File: config.mk
export PLATFORM = ihp-sg13g2
export DESIGN_NAME = array_34_ctrl
export DESIGN_NICKNAME = d
export VERILOG_FILES = /design/src/rtl/array_34_pkg.sv /design/src/rtl/array_34_resp_fifo.sv /design/src/rtl/array_34_ctrl.sv
export SDC_FILE = /design/constraint.sdc
export NUM_CORES = 1
export LEC_CHECK = 0
export ABC_AREA = 1
export BUFFER_PORTS_ARGS = -buffer_cell sg13g2_buf_2
export CAP_MARGIN = 20
export CELL_PAD_IN_SITES_DETAIL_PLACEMENT = 1
export CELL_PAD_IN_SITES_GLOBAL_PLACEMENT = 2
export CORE_MARGIN = 20
export CORE_UTILIZATION = 31
export CTS_BUF_LIST = sg13g2_buf_8
export CTS_CLUSTER_SIZE = 6
export DETAILED_ROUTE_END_ITERATION = 10
export PLACE_DENSITY = 0.9
export SETUP_SLACK_MARGIN = 0.02
export SYNTH_ARGS = -nofsm -noshare
export SYNTH_HDL_FRONTEND = slang
export SYNTH_SLANG_ARGS = --single-unit
File: constraint.sdc
create_clock -name clock -period 10.35 [get_ports clock]
set_input_delay 1.5525 -clock clock [delete_from_list [all_inputs] [get_ports clock]]
set_output_delay 1.5525 -clock clock [all_outputs]
set_load 0.005 [all_outputs]
File: src/rtl/array_34_pkg.sv
// Shared widths, enums and the SRAM command payload for the array_34 access controller.
package array_34_pkg;

   localparam int unsigned ADDR_W      = 8;
   localparam int unsigned MASK_SEG    = 8;
   localparam int unsigned MASK_GRAN   = 21;
   localparam int unsigned DATA_W      = MASK_SEG * MASK_GRAN;
   localparam int unsigned ARRAY_DEPTH = 256;

   typedef enum logic {INIT, RUN} state_t;
   typedef enum logic {READ, WRITE} req_t;

   typedef struct packed {
      logic                en;
      logic                wmode;
      logic [ADDR_W-1:0]   addr;
      logic [MASK_SEG-1:0] wmask;
      logic [DATA_W-1:0]   wdata;
   } sram_cmd_t;

endpackage

File: src/rtl/array_34_resp_fifo.sv
// Shift-style response FIFO; the head entry is a register driving the output directly.
module array_34_resp_fifo
   import array_34_pkg::*;
#(
   parameter int unsigned DEPTH = 2
) (
   input  logic                         clock,
   input  logic                         reset,
   input  logic                         push,
   input  logic [DATA_W-1:0]            push_data,
   input  logic                         pop,
   output logic                         valid,
   output logic [DATA_W-1:0]            data,
   output logic [$clog2(DEPTH + 1)-1:0] count
);

   localparam int unsigned CNT_W = $clog2(DEPTH + 1);
   localparam int unsigned IDX_W = $clog2(DEPTH);

   logic [DATA_W-1:0] mem [DEPTH];
   logic [CNT_W-1:0]  count_nxt;
   logic [CNT_W-1:0]  wr_idx;
   logic              do_pop;

   assign do_pop    = pop && valid;
   assign wr_idx    = count - CNT_W'(do_pop);
   assign count_nxt = count + CNT_W'(push) - CNT_W'(do_pop);
   assign data      = mem[0];

   // Pop shifts everything toward the head; push lands behind the surviving entries.
   always_ff @(posedge clock or posedge reset) begin
      if (reset) begin
         count <= '0;
         valid <= 1'b0;
         for (int i = 0; i < int'(DEPTH); i++) mem[i] <= '0;
      end else begin
         if (do_pop) begin
            for (int i = 0; i < int'(DEPTH) - 1; i++) mem[i] <= mem[i + 1];
         end
         if (push && (wr_idx < CNT_W'(DEPTH))) mem[wr_idx[IDX_W-1:0]] <= push_data;
         count <= count_nxt;
         valid <= (count_nxt != '0);
      end
   end

endmodule

File: src/rtl/array_34_ctrl.sv
// Single-port controller for array_34_ext: write/read arbitration, read response FIFO,
// and optional post-reset zero sweep.
module array_34_ctrl
   import array_34_pkg::*;
#(
   parameter bit          INIT_ENABLE = 1'b1,
   parameter int unsigned RESP_DEPTH  = 2
) (
   input  logic                clock,
   input  logic                reset,
   input  logic                wr_valid,
   output logic                wr_ready,
   input  logic [ADDR_W-1:0]   wr_addr,
   input  logic [MASK_SEG-1:0] wr_mask,
   input  logic [DATA_W-1:0]   wr_data,
   input  logic                rd_valid,
   output logic                rd_ready,
   input  logic [ADDR_W-1:0]   rd_addr,
   output logic                resp_valid,
   input  logic                resp_ready,
   output logic [DATA_W-1:0]   resp_data,
   output logic                init_done,
   output logic [ADDR_W-1:0]   sram_addr,
   output logic                sram_en,
   output logic                sram_wmode,
   output logic [MASK_SEG-1:0] sram_wmask,
   output logic [DATA_W-1:0]   sram_wdata,
   input  logic [DATA_W-1:0]   sram_rdata
);

   localparam int unsigned CNT_W = $clog2(RESP_DEPTH + 1);
   localparam int unsigned OCC_W = CNT_W + 1;
   localparam logic [ADDR_W-1:0] LAST_ADDR = ADDR_W'(ARRAY_DEPTH - 1);

   state_t            state;
   req_t              last_grant;
   logic [ADDR_W-1:0] sweep_cnt;
   logic              live;
   logic              inflight;
   logic [CNT_W-1:0]  fifo_count;
   logic [OCC_W-1:0]  occupancy;
   logic              pop;
   logic              rd_elig;
   logic              wr_elig;
   logic              grant_wr;
   logic              grant_rd;
   sram_cmd_t         cmd;

   // Credit: entries held plus the read still in the SRAM, less the one leaving now.
   assign pop       = resp_valid && resp_ready;
   assign occupancy = OCC_W'(fifo_count) + OCC_W'(inflight) - OCC_W'(pop);

   assign rd_elig  = live && (state == RUN) && rd_valid && (occupancy < OCC_W'(RESP_DEPTH));
   assign wr_elig  = live && (state == RUN) && wr_valid;
   assign grant_wr = wr_elig && (!rd_elig || (last_grant == READ));
   assign grant_rd = rd_elig && !grant_wr;

   assign wr_ready = grant_wr;
   assign rd_ready = grant_rd;

   // `live` holds every output low from reset until the first clock edge.
   always_comb begin
      cmd = '0;
      if (live && (state == INIT)) begin
         cmd.en    = 1'b1;
         cmd.wmode = 1'b1;
         cmd.addr  = sweep_cnt;
         cmd.wmask = '1;
      end else if (grant_wr) begin
         cmd.en    = |wr_mask;
         cmd.wmode = 1'b1;
         cmd.addr  = wr_addr;
         cmd.wmask = wr_mask;
         cmd.wdata = wr_data;
      end else if (grant_rd) begin
         cmd.en    = 1'b1;
         cmd.addr  = rd_addr;
      end
   end

   assign sram_en    = cmd.en;
   assign sram_wmode = cmd.wmode;
   assign sram_addr  = cmd.addr;
   assign sram_wmask = cmd.wmask;
   assign sram_wdata = cmd.wdata;

   always_ff @(posedge clock or posedge reset) begin
      if (reset) begin
         if (INIT_ENABLE) state <= INIT;
         else             state <= RUN;
         sweep_cnt  <= '0;
         live       <= 1'b0;
         init_done  <= 1'b0;
         inflight   <= 1'b0;
         last_grant <= READ;
      end else begin
         live     <= 1'b1;
         inflight <= grant_rd;
         // Round-robin pointer only moves when both channels competed.
         if (rd_elig && wr_elig) begin
            if (grant_wr) last_grant <= WRITE;
            else          last_grant <= READ;
         end
         case (state)
            INIT: begin
               if (live) begin
                  sweep_cnt <= sweep_cnt + ADDR_W'(1);
                  if (sweep_cnt == LAST_ADDR) begin
                     state     <= RUN;
                     init_done <= 1'b1;
                  end
               end
            end
            RUN:     init_done <= 1'b1;
            default: state     <= INIT;
         endcase
      end
   end

   array_34_resp_fifo #(
      .DEPTH(RESP_DEPTH)
   ) u_resp_fifo (
      .clock    (clock),
      .reset    (reset),
      .push     (inflight),
      .push_data(sram_rdata),
      .pop      (pop),
      .valid    (resp_valid),
      .data     (resp_data),
      .count    (fifo_count)
   );

endmodule

==> run_summary.xml, run 1 <==
<?xml version="1.0" encoding="UTF-8"?>
<metrics>
  <group name="floorplan">
    <metric name="coreArea" unit="mm2">0.102</metric>
    <metric name="die_width" unit="um">362</metric>
    <metric name="tap_cell_instance_count" unit="">0</metric>
    <metric name="ios" unit="">723</metric>
    <metric name="height_of_the_die" unit="um">362</metric>
    <metric name="design.die.area" unit="mm2">0.131</metric>
    <metric name="rows" unit="">84</metric>
    <metric name="initial_utilization" unit="">0.314</metric>
  </group>
  <group name="clock_network">
    <metric name="cts_made_buffers" unit="">76</metric>
    <metric name="cts_setup_buffers" unit="">0</metric>
    <metric name="cts.hold.buffers_added" unit="">0</metric>
    <metric name="cts_tree" unit="">built</metric>
    <metric name="clkLatencyLatePin" unit="ns">0.37</metric>
    <metric name="cts_num_sinks" unit="">352</metric>
    <metric name="cts_htree_levels" unit="">4</metric>
    <metric name="clock-root-buffer" unit="">sg13g2_buf_8</metric>
    <metric name="clkTransAtPathRegs" unit="ns">0.03</metric>
    <metric name="cts-root-to-sink-buffers" unit="">3</metric>
    <metric name="ctsResizeCount" unit="">0</metric>
  </group>
  <group name="detailed_routing">
    <metric name="detailedRoute.firstIterationViolations" unit="">922</metric>
    <metric name="drt_via_density" unit="">5.71</metric>
    <metric name="routed_wire_length_per_instance" unit="um">36.4</metric>
    <metric name="first_pass_iters" unit="">5</metric>
    <metric name="drt_wl_total" unit="mm">105</metric>
    <metric name="route.vias.total" unit="">16400</metric>
    <metric name="drt_drc_violations_left" unit="">0</metric>
    <metric name="antenna_left" unit="">0</metric>
  </group>
  <group name="placement">
    <metric name="placer_s_final_routability_congestion_estimate" unit="">0.712</metric>
    <metric name="post-dp-hpwl" unit="mm">89.9</metric>
    <metric name="io_buffer_count" unit="">722</metric>
    <metric name="post_dp_cell_area" unit="mm2">0.0377</metric>
  </group>
  <group name="timing">
    <metric name="unrepaired_setup_endpoints_after_global_routing" unit="">no</metric>
    <metric name="timing.final.crit_period" unit="ns">5.51</metric>
    <metric name="tns" unit="ns">0</metric>
    <metric name="minimum_hold_slack" unit="ns">0.289</metric>
    <metric name="maxSlewViolCount" unit="">0</metric>
    <metric name="setup_clock_skew_after_layout" unit="ns">0.0248</metric>
    <metric name="relSlewSlack" unit="">0.834</metric>
    <metric name="tcrit_tclk_final" unit="">0.532</metric>
    <metric name="final_hold_viol_count" unit="">0</metric>
    <metric name="tightest_slew" unit="ns">0.417</metric>
    <metric name="achievable-frequency" unit="MHz">182</metric>
    <metric name="final-setup-viol-count" unit="">0</metric>
    <metric name="max_fanout_violation_count" unit="">1</metric>
  </group>
  <group name="yosys">
    <metric name="synth.yosys.warnings" unit="">1</metric>
    <metric name="syn-mean-instance-area" unit="um2">15.2</metric>
    <metric name="yosysTopAreaCell" unit="">sg13g2_dfrbpq_1</metric>
    <metric name="synth_nets" unit="">2483</metric>
    <metric name="ys_ff_latch" unit="">352</metric>
    <metric name="post_synthesis_instance_area" unit="mm2">0.0321</metric>
    <metric name="synth_largest_type_area_fraction" unit="">0.537</metric>
    <metric name="synth_cells" unit="">2118</metric>
    <metric name="synth_top_cells_by_area" unit="">sg13g2_dfrbpq_1, sg13g2_a21oi_1, sg13g2_inv_1</metric>
    <metric name="synth-seq-area-share" unit="">0.537</metric>
    <metric name="netlist-cell-type-count" unit="">23</metric>
  </group>
  <group name="pwr">
    <metric name="cellLeakagePower" unit="uW">3.88</metric>
    <metric name="pwr_density_cell" unit="mW/mm2">95.9</metric>
    <metric name="total_power" unit="uW">3800</metric>
    <metric name="max-vdd-ir-drop" unit="mV">1.08</metric>
  </group>
  <group name="worst_setup_path">
    <metric name="critical_path_required" unit="ns">8.80</metric>
    <metric name="arrival" unit="ns">3.96</metric>
    <metric name="worstSetupEndpointType" unit="">output pin</metric>
    <metric name="timing.setup.critical_path_class" unit="">input port to output pin</metric>
    <metric name="critPathMaxFanout" unit="">8</metric>
    <metric name="start_kind" unit="">input port</metric>
  </group>
  <group name="grt">
    <metric name="gr-total-overflow" unit="">0</metric>
    <metric name="grtUsageTotal" unit="">0.101</metric>
    <metric name="grt_start_max_net_pins" unit="">17</metric>
    <metric name="grt_antenna_before_repair" unit="">0</metric>
    <metric name="grt_pass1_vias" unit="">18000</metric>
    <metric name="grt_pass1_wl" unit="mm">148</metric>
  </group>
  <group name="worst_hold_path">
    <metric name="hold_class" unit="">flip-flop to flip-flop</metric>
  </group>
  <group name="run">
    <metric name="cap_violations" unit="">0</metric>
  </group>
  <group name="final_layout">
    <metric name="most_frequent_cells_in_the_layout" unit="">sg13g2_buf_2, sg13g2_inv_1, sg13g2_dfrbpq_1</metric>
    <metric name="finalInstanceArea" unit="mm2">0.0396</metric>
    <metric name="insertedDiodeCount" unit="">0</metric>
    <metric name="final_layout_size_suffix_gt1_frac" unit="">0.317</metric>
    <metric name="nets" unit="">3236</metric>
    <metric name="syn2layout_area_growth" unit="%">23.4</metric>
    <metric name="most_frequent_standard_cell_in_the_layout_excluding_fill_and_tap_cells" unit="">sg13g2_buf_2</metric>
  </group>
  <group name="status">
    <metric name="failed_checks" unit="">fanout limit</metric>
    <metric name="run_status" unit="">complete, but fails checks</metric>
  </group>
</metrics>
==> critical path, cell delays in order <==
cell	delay (ns)
sg13g2_buf_2	0.07
sg13g2_nand2_2	0.14
sg13g2_buf_1	0.19
sg13g2_nor2b_2	0.09
sg13g2_nand2_1	0.11
sg13g2_nand2_2	0.07
sg13g2_xnor2_1	0.16
sg13g2_nand3_1	0.16
sg13g2_nand2_2	0.12
sg13g2_buf_1	0.15
sg13g2_buf_1	0.22
sg13g2_buf_1	0.23
sg13g2_buf_1	0.25
sg13g2_buf_1	0.27
sg13g2_nor2b_2	0.07
sg13g2_buf_2	0.09
==> where the power goes <==
group	internal, uW	switching, uW
clock network	574	384
logic	297	362
registers	2070	105
==> area by class of cell <==
type	count	area, um2
Clock inverter	1	7.26
Timing Repair Buffer	979	8420
Fill cell	7391	62500
Sequential cell	352	17200
Multi-Input combinational cell	1104	10100
Tie cell	1	7.26
Clock buffer	81	1910
Inverter	357	1950
==> cells by family (layout without fill, tap and decap cells) <==
family | Yosys count | in the layout | synth area share
buffers and inverters | 661 | 1418 | 0.149
AND/OR/NAND/NOR | 575 | 575 | 0.163
AO/OA/AOI/OAI | 520 | 520 | 0.147
flip-flops | 352 | 352 | 0.537
XOR/XNOR | 9 | 9 | 0.00407
other | 1 | 1 | 0.000226
==> Yosys cell counts <==
| cell | number |
|---|---|
| sg13g2_a21oi_1 | 339 |
| sg13g2_buf_16 | 12 |
| sg13g2_nor2b_1 | 70 |
| sg13g2_dfrbpq_1 | 352 |
| sg13g2_tiehi | 1 |
| sg13g2_inv_2 | 1 |
| sg13g2_nor3_1 | 170 |
| sg13g2_nor4_1 | 1 |
| sg13g2_xnor2_1 | 8 |
| sg13g2_nand2_2 | 4 |
| sg13g2_buf_4 | 9 |
| sg13g2_inv_1 | 356 |
| sg13g2_or2_1 | 1 |
| sg13g2_buf_1 | 248 |
| sg13g2_nor2b_2 | 101 |
| sg13g2_nand3_1 | 26 |
| sg13g2_o21ai_1 | 181 |
| sg13g2_buf_8 | 2 |
| sg13g2_nor2_1 | 173 |
| sg13g2_buf_2 | 33 |
| sg13g2_nand2_1 | 27 |
| sg13g2_xor2_1 | 1 |
| sg13g2_nand2b_1 | 2 |
==> registers in the layout, summed over array words and instances (netlist names) <==
register	count
u_resp_fifo.data	168
init_done	1
live	1
inflight	1
last_grant	1
state	1
u_resp_fifo.count	2
sweep_cnt	8
u_resp_fifo.mem	168
u_resp_fifo.valid	1
==> routing by layer <==
| layer | global-route usage | wire length (um) | share of wire | up-vias |
|---|---|---|---|---|
| Metal3 | 0.188 | 53700 | 0.51 | 348 |
| Metal1 | - | - | - | 8339 |
| Metal4 | 0.00536 | 3320 | 0.032 | 12 |
| Metal2 | 0.215 | 47500 | 0.45 | 7726 |
| Metal5 | 0 | 102 | 0.00097 | - |
==> per-stage QoR <==
| step | util | setup WS (ns) | cells |
|---|---|---|---|
| final | 0.388 | 4.84 | 2875 |
| after global routing | 0.388 | 4.59 | 2875 |
| after CTS | 0.388 | 4.89 | 2875 |
| after detailed placement | 0.369 | 4.90 | 2793 |
| after global placement | 0.369 | 5.08 | 2793 |
| after floorplan | - | 2.66 | 2118 |
==> path summary, 6_finish.rpt <==
path,to,startpoint,cells past startpoint,slack (ns)
setup / recovery,sram_wdata[105],resp_ready,16,4.84
hold / removal,u_resp_fifo.mem[111],u_resp_fifo.mem[111],2,0.29
setup reg to reg,u_resp_fifo.data[12],u_resp_fifo.valid,17,7.21
hold reg to reg,u_resp_fifo.mem[111],u_resp_fifo.mem[111],2,0.29
max in group asynchronous,u_resp_fifo.mem[159],reset,11,6.74
min in group asynchronous,u_resp_fifo.data[163],reset,2,1.54
No activity file was read; power rests on OpenSTA's default activity.
==> inputs of run 2 (changes only) <==
ABC_AREA = 0   (was 1)
CORE_UTILIZATION = 35   (was 31)
PLACE_DENSITY = 0.92   (was 0.9)
clock period = 5.4 ns   (was 10.35 ns; I/O delays follow)
==> run 2 against run 1 <==
  * The run still ends with fanout limit unresolved
  * Final area decreased by 2.6%
  * Register-to-register slack got worse by 4.4 ns
  * Wire length decreased by 17%
  * Combinational power decreased by 69%
  * Final cell count decreased by 27%
  * First-iteration DRC count decreased by 38%
  * Setup slack got worse by 2.8 ns
  * Clock-buffer cell count unchanged
  * Non-clock buffer count decreased by 84
  * Worst hold slack improved by 0.0071 ns
  * Critical path depth decreased by 4
  * Largest cell class unchanged
  * Highest routed layer is now Metal4
==> run_summary.xml, run 2 <==
<?xml version="1.0" encoding="UTF-8"?>
<metrics>
  <group name="status">
    <metric name="run_status" unit="">complete, but fails checks</metric>
    <metric name="failed_checks" unit="">fanout limit</metric>
  </group>
  <group name="floorplan">
    <metric name="ios" unit="">723</metric>
    <metric name="rows" unit="">78</metric>
    <metric name="height_of_the_die" unit="um">340</metric>
    <metric name="die_width" unit="um">340</metric>
    <metric name="design.die.area" unit="mm2">0.115</metric>
    <metric name="coreArea" unit="mm2">0.0882</metric>
    <metric name="initial_utilization" unit="">0.356</metric>
    <metric name="tap_cell_instance_count" unit="">0</metric>
  </group>
  <group name="timing">
    <metric name="setup_clock_skew_after_layout" unit="ns">0.0185</metric>
    <metric name="tightest_slew" unit="ns">0.442</metric>
    <metric name="maxSlewViolCount" unit="">0</metric>
    <metric name="unrepaired_setup_endpoints_after_global_routing" unit="">no</metric>
    <metric name="final_hold_viol_count" unit="">0</metric>
    <metric name="layout_setup_ws" unit="ns">2.01</metric>
    <metric name="tcrit_tclk_final" unit="">0.628</metric>
    <metric name="max_fanout_violation_count" unit="">1</metric>
    <metric name="achievable-frequency" unit="MHz">295</metric>
    <metric name="timing.final.crit_period" unit="ns">3.39</metric>
    <metric name="final-setup-viol-count" unit="">0</metric>
    <metric name="tns" unit="ns">0</metric>
    <metric name="relSlewSlack" unit="">0.824</metric>
  </group>
  <group name="clock_network">
    <metric name="cts_setup_buffers" unit="">0</metric>
    <metric name="cts_made_buffers" unit="">76</metric>
    <metric name="cts.hold.buffers_added" unit="">0</metric>
    <metric name="clock-root-buffer" unit="">sg13g2_buf_8</metric>
    <metric name="cts_num_sinks" unit="">352</metric>
    <metric name="clkTransAtPathRegs" unit="ns">0.03</metric>
    <metric name="cts-root-to-sink-buffers" unit="">3</metric>
    <metric name="ctsResizeCount" unit="">0</metric>
    <metric name="clkLatencyLatePin" unit="ns">0.35</metric>
    <metric name="cts_htree_levels" unit="">4</metric>
    <metric name="cts_tree" unit="">built</metric>
  </group>
  <group name="grt">
    <metric name="grt_pass1_wl" unit="mm">124</metric>
    <metric name="grt_pass1_vias" unit="">14200</metric>
    <metric name="grt_antenna_before_repair" unit="">0</metric>
    <metric name="grt_busiest_layer" unit="">Metal2</metric>
    <metric name="metal3_usage" unit="">0.149</metric>
    <metric name="grt_start_max_net_pins" unit="">17</metric>
    <metric name="gr-total-overflow" unit="">0</metric>
    <metric name="metal4_usage" unit="">0.000256</metric>
    <metric name="globalRoutemetal2Util" unit="">0.240</metric>
    <metric name="grtUsageTotal" unit="">0.0952</metric>
  </group>
  <group name="pwr">
    <metric name="power.share.sequential" unit="">0.640</metric>
    <metric name="share_clk_of_total_power" unit="">0.324</metric>
    <metric name="net-switching-power" unit="uW">833</metric>
    <metric name="pwr_density_cell" unit="mW/mm2">145</metric>
    <metric name="netSwitchingFraction" unit="">0.149</metric>
    <metric name="cellLeakagePower" unit="uW">3.20</metric>
    <metric name="power_report.internal_total" unit="uW">4760</metric>
    <metric name="comb_power_share" unit="">0.036</metric>
    <metric name="max-vdd-ir-drop" unit="mV">1.92</metric>
  </group>
  <group name="yosys">
    <metric name="yosysTopAreaCell" unit="">sg13g2_dfrbpq_1</metric>
    <metric name="synth-seq-area-share" unit="">0.549</metric>
    <metric name="netlist-cell-type-count" unit="">30</metric>
    <metric name="ys_ff_latch" unit="">352</metric>
    <metric name="yosys.cell_count.top_type" unit="">sg13g2_mux2_1</metric>
    <metric name="synth_nets" unit="">1732</metric>
    <metric name="syn-mean-instance-area" unit="um2">23.0</metric>
    <metric name="netlist_top_cells_count" unit="">sg13g2_mux2_1, sg13g2_dfrbpq_1, sg13g2_buf_1</metric>
    <metric name="synth_flop_cell" unit="">sg13g2_dfrbpq_1</metric>
    <metric name="synth_cells" unit="">1367</metric>
    <metric name="synth.yosys.warnings" unit="">1</metric>
    <metric name="synth_top_cells_by_area" unit="">sg13g2_dfrbpq_1, sg13g2_mux2_1, sg13g2_and2_1</metric>
    <metric name="post_synthesis_instance_area" unit="mm2">0.0314</metric>
    <metric name="synth_largest_type_area_fraction" unit="">0.549</metric>
  </group>
  <group name="detailed_routing">
    <metric name="route.vias.total" unit="">12600</metric>
    <metric name="drt_wl_total" unit="mm">87.1</metric>
    <metric name="drt_drc_violations_left" unit="">0</metric>
    <metric name="drt_via_density" unit="">6.00</metric>
    <metric name="routed_wire_length_per_instance" unit="um">41.6</metric>
    <metric name="first_pass_iters" unit="">4</metric>
    <metric name="antenna_left" unit="">0</metric>
    <metric name="detailedRoute.firstIterationViolations" unit="">572</metric>
  </group>
  <group name="worst_setup_path">
    <metric name="critical_path_required" unit="ns">4.59</metric>
    <metric name="timing.setup.critical_path_class" unit="">input port to output pin</metric>
    <metric name="arrival" unit="ns">2.58</metric>
    <metric name="worstSetupEndpointType" unit="">output pin</metric>
    <metric name="critPathMaxFanout" unit="">8</metric>
    <metric name="start_kind" unit="">input port</metric>
  </group>
  <group name="placement">
    <metric name="post-dp-hpwl" unit="mm">73.4</metric>
    <metric name="dpl_worst_slack" unit="ns">2.00</metric>
    <metric name="placer_s_final_routability_congestion_estimate" unit="">0.636</metric>
    <metric name="place.detailed.instances" unit="">2008</metric>
    <metric name="io_buffer_count" unit="">722</metric>
    <metric name="post_dp_cell_area" unit="mm2">0.0367</metric>
  </group>
  <group name="final_layout">
    <metric name="final_cells" unit="">2091</metric>
    <metric name="nets" unit="">2451</metric>
    <metric name="syn2layout_area_growth" unit="%">22.9</metric>
    <metric name="final_core_occ" unit="">0.438</metric>
    <metric name="most_frequent_standard_cell_in_the_layout_excluding_fill_and_tap_cells" unit="">sg13g2_buf_2</metric>
    <metric name="finalInstanceArea" unit="mm2">0.0386</metric>
    <metric name="final_layout_size_suffix_gt1_frac" unit="">0.388</metric>
    <metric name="most_frequent_cells_in_the_layout" unit="">sg13g2_buf_2, sg13g2_mux2_1, sg13g2_dfrbpq_1</metric>
    <metric name="fillers" unit="">5710</metric>
  </group>
  <group name="run">
    <metric name="cap_violations" unit="">0</metric>
  </group>
  <group name="worst_hold_path">
    <metric name="hold_class" unit="">flip-flop to flip-flop</metric>
  </group>
</metrics>
## run 2: cell count changes in the layout (fill, tap and decap cells not counted), sizes merged, moves of 84 or more
cell / before / now
mux2: 0 / 504
o21ai: 181 / 10
and2: 0 / 172
inv: 358 / 4
nor2: 173 / 3
nor3: 170 / 4
buf: 1060 / 976
a21oi: 339 / 2
nor2b: 171 / 1
## run 2: final timing paths
| path | start | end | slack (ns) | depth (start not counted) |
|---|---|---|---|---|
| max in group asynchronous | reset | u_resp_fifo.mem[152] | 3.36 | 7 |
| setup reg to reg | u_resp_fifo.valid | u_resp_fifo.mem[25] | 2.83 | 11 |
| setup / recovery | resp_ready | sram_wdata[124] | 2.01 | 12 |
| hold reg to reg | sweep_cnt[1] | sweep_cnt[1] | 0.30 | 1 |
| hold / removal | sweep_cnt[1] | sweep_cnt[1] | 0.30 | 1 |
| min in group asynchronous | reset | u_resp_fifo.data[47] | 0.86 | 3 |
## run 2: per-layer routing
metal | share of wire | vias to the layer above | wire, um
Metal3 | 0.43 | 124 | 37700
Metal2 | 0.56 | 6137 | 48500
Metal1 | - | 6291 | -
Metal4 | 0.010 | 0 | 907
Metal5 | 0 | - | 0
## run 2: final cells by class
class | count | area, um2 | area share
sequential | 352 | 17200 | 0.447
multi-input combinational | 757 | 11600 | 0.300
timing repair buffer | 895 | 7810 | 0.202
clock buffer | 81 | 1910 | 0.0495
inverter | 3 | 18.1 | 0.000470
clock inverter | 1 | 7.26 | 0.000188
tie | 1 | 7.26 | 0.000188
antenna | 1 | 5.44 | 0.000141
## run 2: power groups by stage
stage / logic (uW) / clock network (uW) / registers (uW)
final: 204 / 1810 / 3580
after global routing: 223 / 1930 / 3580
after CTS: 205 / 1830 / 3580
after detailed placement: 203 / 0 / 3610
after global placement: 195 / 0 / 3610
after floorplan: 55.3 / 0 / 3630
## run 2: stage by stage
stage               hold WS (ns)  total power, uW
finish                     0.296             5590
global route               0.323             5730
CTS                        0.295             5620
detailed placement         0.286             3820
global placement           0.280             3810
floorplan                  0.265             3690
## run 2: logic make-up (layout without fill, tap and decap cells)
group	count (synthesis)	in the layout	share of synthesized area
AOI/OAI and AO/OA	31	31	0.0108
muxes	504	504	0.291
other	1	2	0.000231
and+or+nand+nor	210	210	0.0615
DFF	352	352	0.549
buffers and inverters	257	980	0.0818
xor gates and xnor gates	12	12	0.00555
## run 2: worst max-delay path, stage by stage
cell and delay (ns):
sg13g2_buf_2 0.06, sg13g2_nand2_2 0.10, sg13g2_or4_1 0.21, sg13g2_and4_1 0.21
sg13g2_nor2_2 0.18, sg13g2_buf_1 0.18, sg13g2_buf_1 0.16, sg13g2_buf_1 0.15
sg13g2_buf_1 0.15, sg13g2_buf_1 0.16, sg13g2_and2_1 0.13, sg13g2_buf_2 0.09
